**src/rtl/ctu_clsp_clkgn_nstep_multi.sv**
```systemverilog
// N-step clock-enable generator: steps selected clock domains by a programmed count of divided cycles.
// Optional CTU_NSTEP_CAPTURE_EN adds capture_l, which freezes stepping domains while low.
module ctu_clsp_clkgn_nstep_multi #(
    parameter int NUM_DOM = 3,
    parameter int CNT_W   = 4,
    parameter int DIV_W   = 14
) (
    input  logic                     clk,
    input  logic                     io_pwron_rst,
    input  logic                     testmode_l,
    input  logic                     nstep_vld,
    input  logic [NUM_DOM-1:0]       nstep_domain,
    input  logic [CNT_W-1:0]         nstep_count,
    input  logic [NUM_DOM*DIV_W-1:0] div_mult,
    input  logic [NUM_DOM-1:0]       force_cken,
`ifdef CTU_NSTEP_CAPTURE_EN
    input  logic                     capture_l,
`endif
    output logic                     nstep_ack,
    output logic                     nstep_err,
    output logic                     nstep_busy,
    output logic                     nstep_done,
    output logic [NUM_DOM-1:0]       nstep_sel,
    output logic [NUM_DOM-1:0]       nstep_cken
);

    typedef enum logic [1:0] {IDLE = 2'd0, STEP = 2'd1, DONE = 2'd2} st_e;

    st_e              st_q    [NUM_DOM];
    st_e              st_d    [NUM_DOM];
    logic [DIV_W-1:0] phase_q [NUM_DOM];
    logic [DIV_W-1:0] phase_d [NUM_DOM];
    logic [DIV_W-1:0] div_q   [NUM_DOM];
    logic [DIV_W-1:0] div_d   [NUM_DOM];
    logic [CNT_W:0]   rem_q   [NUM_DOM];
    logic [CNT_W:0]   rem_d   [NUM_DOM];

    logic               ack_q, err_q, busy_q, done_q;
    logic               ack_d, err_d, busy_d, done_d;
    logic [NUM_DOM-1:0] sel_q, cken_q, sel_d, cken_d;
    logic               accept;
    logic               run;

`ifdef CTU_NSTEP_CAPTURE_EN
    assign run = capture_l;
`else
    assign run = 1'b1;
`endif

    // A zero count encodes the full 2**CNT_W steps via the extra MSB
    function automatic logic [CNT_W:0] eff_count(input logic [CNT_W-1:0] cnt);
        return {(cnt == '0), cnt};
    endfunction

    function automatic logic [DIV_W-1:0] eff_div(input logic [DIV_W-1:0] div);
        return (div == '0) ? DIV_W'(1) : div;
    endfunction

    assign accept = nstep_vld & testmode_l & ~busy_q & (|nstep_domain);

    // State register: control state is reset, per-domain counters are only qualified by STEP
    always_ff @(posedge clk or posedge io_pwron_rst) begin
        if (io_pwron_rst) begin
            for (int d = 0; d < NUM_DOM; d++) st_q[d] <= IDLE;
            ack_q  <= 1'b0;
            err_q  <= 1'b0;
            busy_q <= 1'b0;
            done_q <= 1'b0;
            sel_q  <= '0;
            cken_q <= '0;
        end else begin
            for (int d = 0; d < NUM_DOM; d++) st_q[d] <= st_d[d];
            ack_q  <= ack_d;
            err_q  <= err_d;
            busy_q <= busy_d;
            done_q <= done_d;
            sel_q  <= sel_d;
            cken_q <= cken_d;
        end
    end

    always_ff @(posedge clk) begin
        for (int d = 0; d < NUM_DOM; d++) begin
            phase_q[d] <= phase_d[d];
            rem_q[d]   <= rem_d[d];
            div_q[d]   <= div_d[d];
        end
    end

    // Next-state logic for every domain FSM
    always_comb begin
        for (int d = 0; d < NUM_DOM; d++) begin
            st_d[d]    = st_q[d];
            phase_d[d] = phase_q[d];
            rem_d[d]   = rem_q[d];
            div_d[d]   = div_q[d];
            case (st_q[d])
                IDLE: begin
                    if (accept && nstep_domain[d]) begin
                        st_d[d]    = STEP;
                        phase_d[d] = '0;
                        rem_d[d]   = eff_count(nstep_count);
                        div_d[d]   = eff_div(div_mult[d*DIV_W +: DIV_W]);
                    end
                end
                STEP: begin
                    if (run) begin
                        if (phase_q[d] == div_q[d] - DIV_W'(1)) begin
                            phase_d[d] = '0;
                            rem_d[d]   = rem_q[d] - (CNT_W+1)'(1);
                            if (rem_q[d] == (CNT_W+1)'(1)) st_d[d] = DONE;
                        end else begin
                            phase_d[d] = phase_q[d] + DIV_W'(1);
                        end
                    end
                end
                DONE:    st_d[d] = IDLE;
                default: st_d[d] = IDLE;
            endcase
        end
    end

    // Output decode from next state, so every flag is registered
    always_comb begin
        logic any_done;
        logic any_step;
        any_done = 1'b0;
        any_step = 1'b0;
        sel_d    = '0;
        cken_d   = '0;
        for (int d = 0; d < NUM_DOM; d++) begin
            sel_d[d]  = (st_d[d] != IDLE);
            cken_d[d] = (st_d[d] == STEP) && (phase_d[d] == div_d[d] - DIV_W'(1));
            any_done  = any_done | (st_d[d] == DONE);
            any_step  = any_step | (st_d[d] == STEP);
        end
        done_d = any_done & ~any_step;
        busy_d = |sel_d;
        ack_d  = accept;
        err_d  = nstep_vld & ~accept;
    end

    // force_cken overrides the FSM outputs but must still read as zero while in reset
    assign nstep_ack  = ack_q;
    assign nstep_err  = err_q;
    assign nstep_busy = busy_q;
    assign nstep_done = done_q;
    assign nstep_sel  = (sel_q | force_cken) & ~{NUM_DOM{io_pwron_rst}};
    assign nstep_cken = ((cken_q & {NUM_DOM{run}}) | force_cken) & ~{NUM_DOM{io_pwron_rst}};

endmodule

```
**config.mk**
```make
export PLATFORM = ihp-sg13g2
export DESIGN_NAME = ctu_clsp_clkgn_nstep_multi
export DESIGN_NICKNAME = d
export VERILOG_FILES = /design/src/rtl/ctu_clsp_clkgn_nstep_multi.sv
export SDC_FILE = /design/constraint.sdc
export NUM_CORES = 1
export LEC_CHECK = 0
export ABC_AREA = 1
export CAP_MARGIN = 25
export CORE_MARGIN = 25
export CORE_UTILIZATION = 45
export DETAILED_ROUTE_END_ITERATION = 6
export DONT_BUFFER_PORTS = 1
export GPL_TIMING_DRIVEN = 0
export SLEW_MARGIN = 5
export SYNTH_ARGS = -nofsm -noshare
export SYNTH_HDL_FRONTEND = slang
export SYNTH_SLANG_ARGS = --single-unit
```
**constraint.sdc**
```tcl
create_clock -name clk -period 1.85 [get_ports clk]
set_clock_uncertainty 0.05 [all_clocks]
set_input_delay 0.0925 -clock clk [delete_from_list [all_inputs] [get_ports clk]]
set_output_delay 0.0925 -clock clk [all_outputs]
set_load 0.03 [all_outputs]
```
==> summary.md, run 1 <==
| Metric | Value |
|---|---|
| Status | finished with violations |
| Violated checks | fanout limit, setup timing |
| Synth Instances | around 1200 |
| First-pass GRT wire length | roughly 50 mm |
| Tapcells | 0 |
| N_diodes | 0 |
| Synth top cells by count | nand2_1 (350), inv_1 (166), dfrbpq_1 (115), nand3_1 (111), nor2_1 (108) |
| Detail Route Antenna Nets | 0 |
| Vias per cell | about 5.2 |
| Initial antenna violation count | 0 |
| Startpoint types | register |
| Routed vias | 8288 |
| H-Tree Level Count | 5 |
| Most common cell in the synthesized netlist | nand2_1 |
| Avg WL per Cell | slightly above 20 um |
| WS Path Type | reg -> reg |
| Iter 0 DRT Violations | around 400 |
| Worst skew pair latency | about 370 ps |
| Worst min path class | in -> reg |
| Cell Area, Synth | ~0.015 mm2 |
| Die area | 0.05384 mm2 |
| Clk sinks | between 100 and 150 |
| Max-fanout violation count | 1 |
| GRT Overall Usage | around 7.8% |
| Final Non-Filler Cells | 1586 |
| RSZ-0062 raised after global routing | true |
| Share of cells above drive strength 1 | 16.83% |
| Maxcap violations | 0 |
| Levels on crit path | 24 |
| Initial Util | about 46% |
| Core Region | approximately 0.032 mm2 |
| Synth top area cells | dfrbpq_1 (38%), nand2_1 (17%), xnor2_1 (7.4%) |
| DP Area | 0.01592 mm2 |
| Residual DRC count | 0 |
| CTS tree | built |
| Crit path cell chain | nor2_2, buf_1, buf_2, nand3_1, buf_4, buf_8, buf_2, buf_8, o21ai_1, inv_1, nor3_2, nand3_1, nor2_2, buf_1, nand3_1, buf_1, nand2_2, nand2b_1, nand2_1, nor2_1, nand2_1, nor2_2, nand2_2, nor2b_2 |
| Grt ovf | 0 |
| Mapped Avg Cell Area | roughly 12 um2 |
| Post-layout min period | around 2400 ps |
| Max-slew violation count | 0 |
| Worst Path Arrival | ~2600 ps |
| Setup WS post-layout | -570.1 ps |
| First-pass iteration count of the detailed router | 5 |
| Leak | a little under 0.9 uW |
| Yosys top cell area share | between 30% and 40% |
| Period utilisation layout | 130.8% |
| Clock root buffer | buf_8 |
| CP peak stage delay | about 230 ps |
| Largest net degree at the start of global routing | 17 |
| Final hold vios | 0 |
| CP Max Fanout | 8 |
| PD cells | approximately 340 mW/mm2 |
| Total Routed Length | 32.39 mm |
| Vias in the first global route | 8042 |
| Height of the die | between 200 and 250 um |
| Fin util | around 63% |
| Max Freq | between 400 and 500 MHz |
| Number of library cell types mapped by synthesis | 30 |
| Top cell type by total area after synthesis | dfrbpq_1 |
| Sequential share of the synthesized area | between 30% and 40% |
| Slew margin rel. | 87.39% |
| Prevailing post-synth register cell | dfrbpq_1 |
| Port Buffer Count | 0 |
| Buffers plus inverters on the worst setup path | 9 |
| CTS Buf Count | between 40 and 50 |
| P&R area growth vs syn | 35.72% |
| Placed Cells | roughly 1300 |
| Critical path data required time | between 2000 and 2500 ps |
| # fillers | 1737 |
| Site Rows | between 40 and 50 |
| CTS Buffer Depth | 3 |
| Ys Warns | 4 |
| Cells on worst reg2reg path | 24 |
| Final nets | 1630 |
| CP top delay family | simple AND/OR/NAND/NOR gates |
| Dpl hpwl | roughly 24 mm |
| Final setup fails | 36 |
| Slew @ Worst Pin | ~320 ps |
| Hold Crit Depth | 5 |
| Worst-path clk slew | 20 ps |
| Critical path's slowest cell | dfrbpq_2 |
| Critical path capture point type | register |
| Die width | approximately 230 um |
| Layout Cell Area excl Fill | 0.02024 mm2 |
| Peak VDD IR | approximately 7.5 mV |
| TNS Setup | -6934 ps |
| RePlAce Congestion | 0.5001 |
| IO Count | 66 |
| Synth Register Bits | 115 |
-- registers in the layout, summed over array words and instances, names as in the netlist --
register	count
st_q	6
nstep_done	1
rem_q	15
phase_q	42
nstep_err	1
cken_q	3
nstep_busy	1
div_q	42
nstep_ack	1
sel_q	3
-- placed cells by master, fill, tap and decap left out, types with 16 or more instances in the layout --
cell	instances
nand2_1	295
inv_1	171
buf_1	137
nand3_1	111
dfrbpq_1	108
tiehi	99
xnor2_1	76
nor2_1	74
o21ai_1	67
nand2_2	66
buf_8	51
dlygate4sd3_1	51
nor2_2	50
buf_2	28
a21oi_1	23
xor2_1	22
buf_16	22
nand4_1	19
nand2b_1	16
-- metal layers --
layer / vias up / GRT usage, % / wire length [um]
Metal1: 4541 / - / -
Metal4: 2 / 0.1684 / 1292
Metal3: 203 / 12.17 / 13310
Metal5: - / 0 / 13
Metal2: 3542 / 19.58 / 17770
-- final timing paths --
check	startpoint	slack [ps]	end
worst max-delay path	nstep_busy	-570	cken_q[2]
worst min-delay path	nstep_domain[1]	110	st_q[2]
worst max register to register	nstep_busy	-570	cken_q[2]
worst min register to register	st_q[5]	240	st_q[5]
max in group asynchronous	io_pwron_rst	1200	nstep_err
min in group asynchronous	io_pwron_rst	260	cken_q[2]
-- final cells by class --
type / count / area, um2 / area share, %
multi-input combinational: 898 / 8517 / 42.08
sequential: 115 / 5646 / 27.90
timing repair buffer: 216 / 2533 / 12.51
clock buffer: 50 / 1511 / 7.468
inverter: 166 / 918.1 / 4.536
tie: 99 / 718.5 / 3.550
buffer: 29 / 324.8 / 1.605
clock inverter: 13 / 70.76 / 0.3496
-- timing repair --
action,in CTS,in global routing
gates resized for setup,99,85
hold buffers,51,0
setup buffers,104,50
pin swaps,65,82
endpoints found under the setup margin,66,68
hold endpoints to repair,61,0
-- report_power, final --
part	switching, uW	internal (uW)
clock	1050	2590
combinational	63.5	63.0
sequential	1.91	3140
total	1120	5790
-- cells by family (layout without fill, tap and decap cells) --
kind of cell,Yosys count,after routing,synth area share [%]
xor gates and xnor gates,98,98,9.539
AOI/OAI and AO/OA,112,112,7.117
muxes,1,1,0.1217
DFF,115,115,37.78
and+or+nand+nor,687,687,37.26
buffers and inverters,198,474,8.140
other,1,99,0.04867
-- worst reg2reg max path, delay by kind of cell, from the launching register on --
family	cells	stage delay, ps
buffers and inverters	9	810
AOI/OAI and AO/OA	1	110
DFF	1	230
and+or+nand+nor	14	1110
-- per-stage QoR --
| step | hold slack (ps) | worst slack, ps | total power, uW |
|---|---|---|---|
| 3_3_place_gp | 140.5 | -783.2 | 3223 |
| 4_1_cts | 59.85 | -614.1 | 6925 |
| 2_1_floorplan | 132.6 | -273.6 | 3211 |
| 6_report | 111.4 | -570.1 | 6905 |
| 5_1_grt | 122.4 | -760.2 | 7097 |
| 3_5_place_dp | 140.5 | -984.3 | 3224 |
(Power assumes the default switching activity.)
==> run 2: changes to the inputs <==
==> constraint.sdc (replaced) <==
create_clock -name clk -period 2.7 [get_ports clk]
set_clock_uncertainty 0.05 [all_clocks]
set_input_delay 0.135 -clock clk [delete_from_list [all_inputs] [get_ports clk]]
set_output_delay 0.135 -clock clk [all_outputs]
set_load 0.03 [all_outputs]
==> summary.md, run 2 (synthesis results as in run 1) <==
| Metric | Value |
|---|---|
| Status | finished with violations (unchanged) |
| Violated checks | fanout limit (was fanout limit, setup timing) |
| N_diodes | 0 (unchanged) |
| Startpoint types | register (unchanged) |
| P&R area growth vs syn | 25.45% (was 35.72%) |
| Period utilisation layout | 94.59% (was 130.8%) |
| Crit path cell chain | nor2_2, buf_2, nand3_1, buf_4, buf_4, o21ai_1, nand3_1, buf_2, nor2_2, nand2_2, nor2_2, nand4_1, buf_2, nor3_2, buf_1, a21oi_1, nor2b_2, nor2_1, nor2_1, nand2_1, nor2_2, nand2_2, nor2_2 (was nor2_2, buf_1, buf_2, nand3_1, buf_4, buf_8, buf_2, buf_8, o21ai_1, inv_1, nor3_2, nand3_1, nor2_2, buf_1, nand3_1, buf_1, nand2_2, nand2b_1, nand2_1, nor2_1, nand2_1, nor2_2, nand2_2, nor2b_2) |
| Setup WS post-layout | 146.0 ps (was -570.1 ps) |
| Worst reg2reg path startpoint | nstep_busy (unchanged) |
| Leak | 0.9440 uW (was 0.8828 uW) |
| GRT Overall Usage | 7.602% (was 7.783%) |
| Fin util | 58.04% (was 62.79%) |
| Final hold vios | 0 (unchanged) |
| Most common cell after layout, fill and taps aside | nand2_1 (unchanged) |
| Largest net degree at the start of global routing | 17 (unchanged) |
| Hold Path Origin | nstep_domain[1] (unchanged) |
| Max-slew violation count | 0 (unchanged) |
| Slew margin rel. | 87.17% (was 87.39%) |
| Worst skew pair latency | 370 ps (about the same) |
| Worst hold margin | 17.41 ps (was 111.4 ps) |
| Final nets | 1551 (was 1630) |
| First-pass iteration count of the detailed router | 4 (was 5) |
| Vias per cell | 5.207 (was 5.226) |
| PD cells | 252.1 mW/mm2 (was 341.2 mW/mm2) |
| CTS tree | built (unchanged) |
| Largest regs | div_q (42), phase_q (42), rem_q (15) (unchanged) |
| Clock root buffer | buf_8 (unchanged) |
| Site Rows | 47 (unchanged) |
| Height of the die | 232.0 um (unchanged) |
| Initial Util | 46.26% (unchanged) |
| Worst Path Arrival | 2750 ps (was 2620 ps) |
| Peak VDD IR | 9.792 mV (was 7.457 mV) |
| CP dominant cell by count | nor2_2 |
| Residual DRC count | 0 (unchanged) |
| Tapcells | 0 (unchanged) |
| Grt ovf | 0 (unchanged) |
| Initial antenna violation count | 0 (unchanged) |
| RePlAce Congestion | 0.4966 (was 0.5001) |
| H-Tree Level Count | 5 (unchanged) |
| Storage element area | 0.005636 mm2 (was 0.005646 mm2) |
| Avg WL per Cell | 20.32 um (was 20.42 um) |
| Footprint of the multi-input gates | 0.008098 mm2 (was 0.008517 mm2) |
| Worst-path clk slew | 20 ps (about the same) |
| Max Freq | 391.5 MHz (was 413.2 MHz) |
| Core Region | 0.03223 mm2 (unchanged) |
| Worst min path class | in -> reg (unchanged) |
| CP top delay family | simple AND/OR/NAND/NOR gates (unchanged) |
| IO Count | 66 (unchanged) |
| Buffers plus inverters on the worst setup path | 6 (was 9) |
| Critical path capture point type | register (unchanged) |
| Port Buffer Count | 0 (unchanged) |
| Detail Route Antenna Nets | 0 (unchanged) |
| Routed vias | 7841 (was 8288) |
| Die width | 232.0 um (unchanged) |
| Vias in the first global route | 7907 (was 8042) |
| Critical path data required time | 2900 ps (was 2050 ps) |
| # fillers | 1855 (was 1737) |
| WS Path Type | reg -> reg (unchanged) |
| Slew @ Worst Pin | 321.7 ps (was 316.2 ps) |
| Maxcap violations | 0 (unchanged) |
| CP peak stage delay | 240 ps (was 230 ps) |
| Clk sinks | 115 (unchanged) |
| CTS Buf Count | 49 (unchanged) |
| Iter 0 DRT Violations | 390 (was 404) |
| TNS Setup | 0 ps (was -6934 ps) |
| Post-layout min period | 2554 ps (was 2420 ps) |
| Dpl hpwl | 23.81 mm (was 23.62 mm) |
| CTS Buffer Depth | 3 (unchanged) |
| Most frequent cells in the layout | nand2_1 (347), inv_1 (179), dfrbpq_1 (114) (was nand2_1 (295), inv_1 (171), buf_1 (137)) |
| First-pass GRT wire length | 48.44 mm (was 49.80 mm) |
| R2R Setup Slk | 150 ps (was -570 ps) |
| Total Routed Length | 30.61 mm (was 32.39 mm) |
| Die area | 0.05384 mm2 (unchanged) |
| Setup WS pre-CTS | -185.6 ps (was -984.3 ps) |
| Crit. Startpoint | nstep_busy (unchanged) |
| Final setup fails | 0 (was 36) |
| Critical path's slowest cell | dfrbpq_2 (unchanged) |
| Share of cells above drive strength 1 | 8.167% (was 16.83%) |
| CP Max Fanout | 8 (unchanged) |
| Max-fanout violation count | 1 (unchanged) |
| Total Power | 4717 uW (was 6905 uW) |
-- run 2: cell types whose count changed in the layout (fill, tap and decap cells not counted), sizes merged --
cell / change
dlygate4sd3: -1
buf: -79
-- run 2: metrics by stage --
step | instance area, um2 | cells
2_1_floorplan | 15620 | 1310
3_3_place_gp | 15620 | 1310
3_5_place_dp | 15820 | 1337
4_1_cts | 18290 | 1461
5_1_grt | 18710 | 1506
6_report | 18710 | 1506
-- run 2: timing repair --
action | in CTS | in global routing
endpoints found under the hold margin | 54 | 1
hold buffers | 49 | 1
setup buffers | 13 | 44
gates resized for setup | 0 | 20
pin swaps | 6 | 28
setup endpoints to repair | 3 | 13
-- run 2: power by group --
group | total (uW) | internal (uW) | switching (uW)
sequential | 2150 | 2150 | 1.30
clock | 2470 | 1770 | 707
combinational | 91.1 | 47.1 | 43.9
total | 4720 | 3960 | 752
-- run 2: path summary, 6_finish.rpt --
path                       cells after the start         to
setup / recovery                              23  cken_q[0]
hold / removal                                 3   sel_q[1]
setup reg to reg                              23  cken_q[0]
hold reg to reg                                1    st_q[5]
max in group asynchronous                      5   sel_q[0]
min in group asynchronous                      3  cken_q[0]
-- run 2: worst reg2reg max path: cells and delay by family (launching register included) --
| kind | cells | stage delay, ps |
|---|---|---|
| AO/OA/AOI/OAI | 2 | 260 |
| AND/OR/NAND/NOR | 15 | 1250 |
| buffers and inverters | 6 | 650 |
| flip-flops | 1 | 240 |
-- run 2: layer usage --
layer,up-vias,global-route usage [%],routed length (um)
Metal1,4369,-,-
Metal2,3349,19.16,16920
Metal3,123,11.88,12950
Metal4,0,0.1363,738
Metal5,-,0,0
-- run 2: layout make-up --
class | instances | area share (%)
plain buffers | 32 | 1.668
clock buffers | 49 | 8.040
multi-input cells | 898 | 43.28
inverters | 166 | 4.830
flip-flops and latches | 115 | 30.12
tie cells | 99 | 3.841
clock inverters | 13 | 0.3782
repair buffers | 134 | 7.836
==> run 3: changes to the inputs <==
--- a/config.mk
+++ b/config.mk
@@ -12,6 +12,7 @@
 export DETAILED_ROUTE_END_ITERATION = 6
 export DONT_BUFFER_PORTS = 1
 export GPL_TIMING_DRIVEN = 0
+export REMOVE_ABC_BUFFERS = 1
 export SLEW_MARGIN = 5
 export SYNTH_ARGS = -nofsm -noshare
 export SYNTH_HDL_FRONTEND = slang
==> summary.md, run 3 (synthesis results as in run 1) <==
| Metric | Value |
|---|---|
| Status | finished with violations (unchanged) |
| Violated checks | fanout limit (unchanged) |
| Worst Path Arrival | 2710 ps (was 2750 ps) |
| P&R area growth vs syn | 26.50% (was 25.45%) |
| Crit. Startpoint | nstep_busy (unchanged) |
| Slew @ Worst Pin | 311.3 ps (was 321.7 ps) |
| First-pass GRT wire length | 47.64 mm (was 48.44 mm) |
| Core Region | 0.03223 mm2 (unchanged) |
| Initial antenna violation count | 0 (unchanged) |
| PD cells | 249.5 mW/mm2 (was 252.1 mW/mm2) |
| CTS Buffer Depth | 3 (unchanged) |
| Clock root buffer | buf_8 (unchanged) |
| Residual DRC count | 0 (unchanged) |
| Site Rows | 47 (unchanged) |
| Maxcap violations | 0 (unchanged) |
| Reg-to-reg critical path endpoint | cken_q[0] (unchanged) |
| Startpoint types | register (unchanged) |
| Most common cell after layout, fill and taps aside | nand2_1 (unchanged) |
| Vias in the first global route | 7756 (was 7907) |
| Critical path capture point type | register (unchanged) |
| Dpl hpwl | 22.95 mm (was 23.81 mm) |
| Die width | 232.0 um (unchanged) |
| CTS tree | built (unchanged) |
| Most frequent cells in the layout | nand2_1 (343), inv_1 (178), dfrbpq_1 (114) (was nand2_1 (347), inv_1 (179), dfrbpq_1 (114)) |
| Leak | 0.9311 uW (was 0.9440 uW) |
| R2R Setup Slk | 180 ps (was 150 ps) |
| CP Max Fanout | 8 (unchanged) |
| Largest regs | div_q (42), phase_q (42), rem_q (15) (unchanged) |
| Port Buffer Count | 0 (unchanged) |
| Fin util | 58.52% (was 58.04%) |
| Layout Cell Area excl Fill | 0.01886 mm2 (was 0.01871 mm2) |
| N_diodes | 0 (unchanged) |
| Max-slew violation count | 0 (unchanged) |
| IO Count | 66 (unchanged) |
| Final setup fails | 0 (unchanged) |
| Routed vias | 7957 (was 7841) |
| RePlAce Congestion | 0.4987 (was 0.4966) |
| Setup WS post-layout | 184.1 ps (was 146.0 ps) |
| Detail Route Antenna Nets | 0 (unchanged) |
| Peak VDD IR | 8.906 mV (was 9.792 mV) |
| Avg WL per Cell | 20.18 um (was 20.32 um) |
| Final hold vios | 0 (unchanged) |
| Worst skew pair latency | 370 ps (about the same) |
| Grt ovf | 0 (unchanged) |
| Critical path data required time | 2890 ps (was 2900 ps) |
| Total Routed Length | 30.55 mm (was 30.61 mm) |
| Worst min path class | in -> reg (unchanged) |
| Worst reg2reg path startpoint | nstep_busy (unchanged) |
| Share of cells above drive strength 1 | 8.322% (was 8.167%) |
| Final nets | 1559 (was 1551) |
| Final Non-Filler Cells | 1514 (was 1506) |
| Setup WS pre-CTS | -412.8 ps (was -185.6 ps) |
| Max Freq | 397.5 MHz (was 391.5 MHz) |
| H-Tree Level Count | 5 (unchanged) |
| First-pass iteration count of the detailed router | 5 (was 4) |
| Vias per cell | 5.256 (was 5.207) |
| Die area | 0.05384 mm2 (unchanged) |
| Max-fanout violation count | 1 (unchanged) |
| Period utilisation layout | 93.18% (was 94.59%) |
| WS Path Type | reg -> reg (unchanged) |
| Slew margin rel. | 87.59% (was 87.17%) |
| RSZ-0062 raised after global routing | true |
| Post-layout min period | 2516 ps (was 2554 ps) |
| Height of the die | 232.0 um (unchanged) |
| # fillers | 1876 (was 1855) |
| Initial Util | 46.26% (unchanged) |
| TNS Setup | 0 ps (unchanged) |
| Tapcells | 0 (unchanged) |
| Crit path to | cken_q[0] (unchanged) |
| Placed Cells | 1317 (was 1337) |
| Clk sinks | 115 (unchanged) |
| Iter 0 DRT Violations | 316 (was 390) |
| Cells on worst reg2reg path | 19 (was 23) |
| Worst-path clk slew | 20 ps (about the same) |
| Largest net degree at the start of global routing | 17 (unchanged) |
| DP Area | 0.01560 mm2 (was 0.01582 mm2) |
| CTS Buf Count | 49 (unchanged) |
| GRT Overall Usage | 7.474% (was 7.602%) |
-- run 3: cell types whose count changed in the layout (fill, tap and decap cells not counted), sizes merged --
cell         previous run  this run
dlygate4sd3            50        54
buf                   165       169
-- run 3: per-layer routing --
metal,track usage [%],vias up,wire length (um)
Metal5,0,-,46
Metal3,11.50,159,12600
Metal1,-,4390,-
Metal4,0.2486,3,1130
Metal2,18.96,3405,16770
-- run 3: where the power goes --
part	switching [uW]	internal, uW
clock network	694	1770
logic	43.9	49.0
registers	1.28	2150
total	739	3970
-- run 3: how the worst min path moves through the flow --
stage	to	slack, ps	depth (start not counted)	start
2_1_floorplan	nstep_err	180	1	nstep_vld
3_3_place_gp	nstep_err	180	1	nstep_vld
3_5_place_dp	nstep_err	180	1	nstep_vld
4_1_cts	sel_q[1]	7	4	testmode_l
5_1_grt	rem_q[0][4]	30	5	nstep_count[0]
6_report	rem_q[0][4]	30	5	nstep_count[0]
-- run 3: worst max-delay path, stage by stage, from the launching register on --
cell      delay (ps)
dfrbpq_2         220
nor2_2           160
buf_2            130
nand3_1          130
buf_4            140
buf_8             90
o21ai_1          130
nand3_1          160
nor2_2           110
nand2_2           80
nor2_2            70
nand4_1           90
buf_2            110
nor3_2           150
nand3_1          150
xnor2_1          150
xnor2_1          120
nor2_2            70
nand2_2           60
nor2_2            50
-- run 3: area by class of cell --
class	instances	area (um2)	area share, %
tie cells	99	718.5	3.809
clock buffers	49	1504	7.973
inverters	166	905.4	4.799
repair buffers	174	1898	10.06
flip-flops and latches	115	5636	29.87
clock inverters	13	70.76	0.3751
multi-input cells	898	8132	43.11
-- run 3: what timing repair did --
item / in CTS / in global routing
pin swaps: 17 / 40
setup endpoints to repair: 3 / 7
hold endpoints to repair: 56 / 0
resized for setup: 14 / 34
hold buffers: 54 / 0
setup buffers: 42 / 45
-- run 3: through the flow --
stage          power [uW]  hold WS, ps
3_5_place_dp         2207        177.2
4_1_cts              4734        7.050
3_3_place_gp         2205        177.0
6_report             4706        29.59
2_1_floorplan        2199        175.1
5_1_grt              4842        29.76
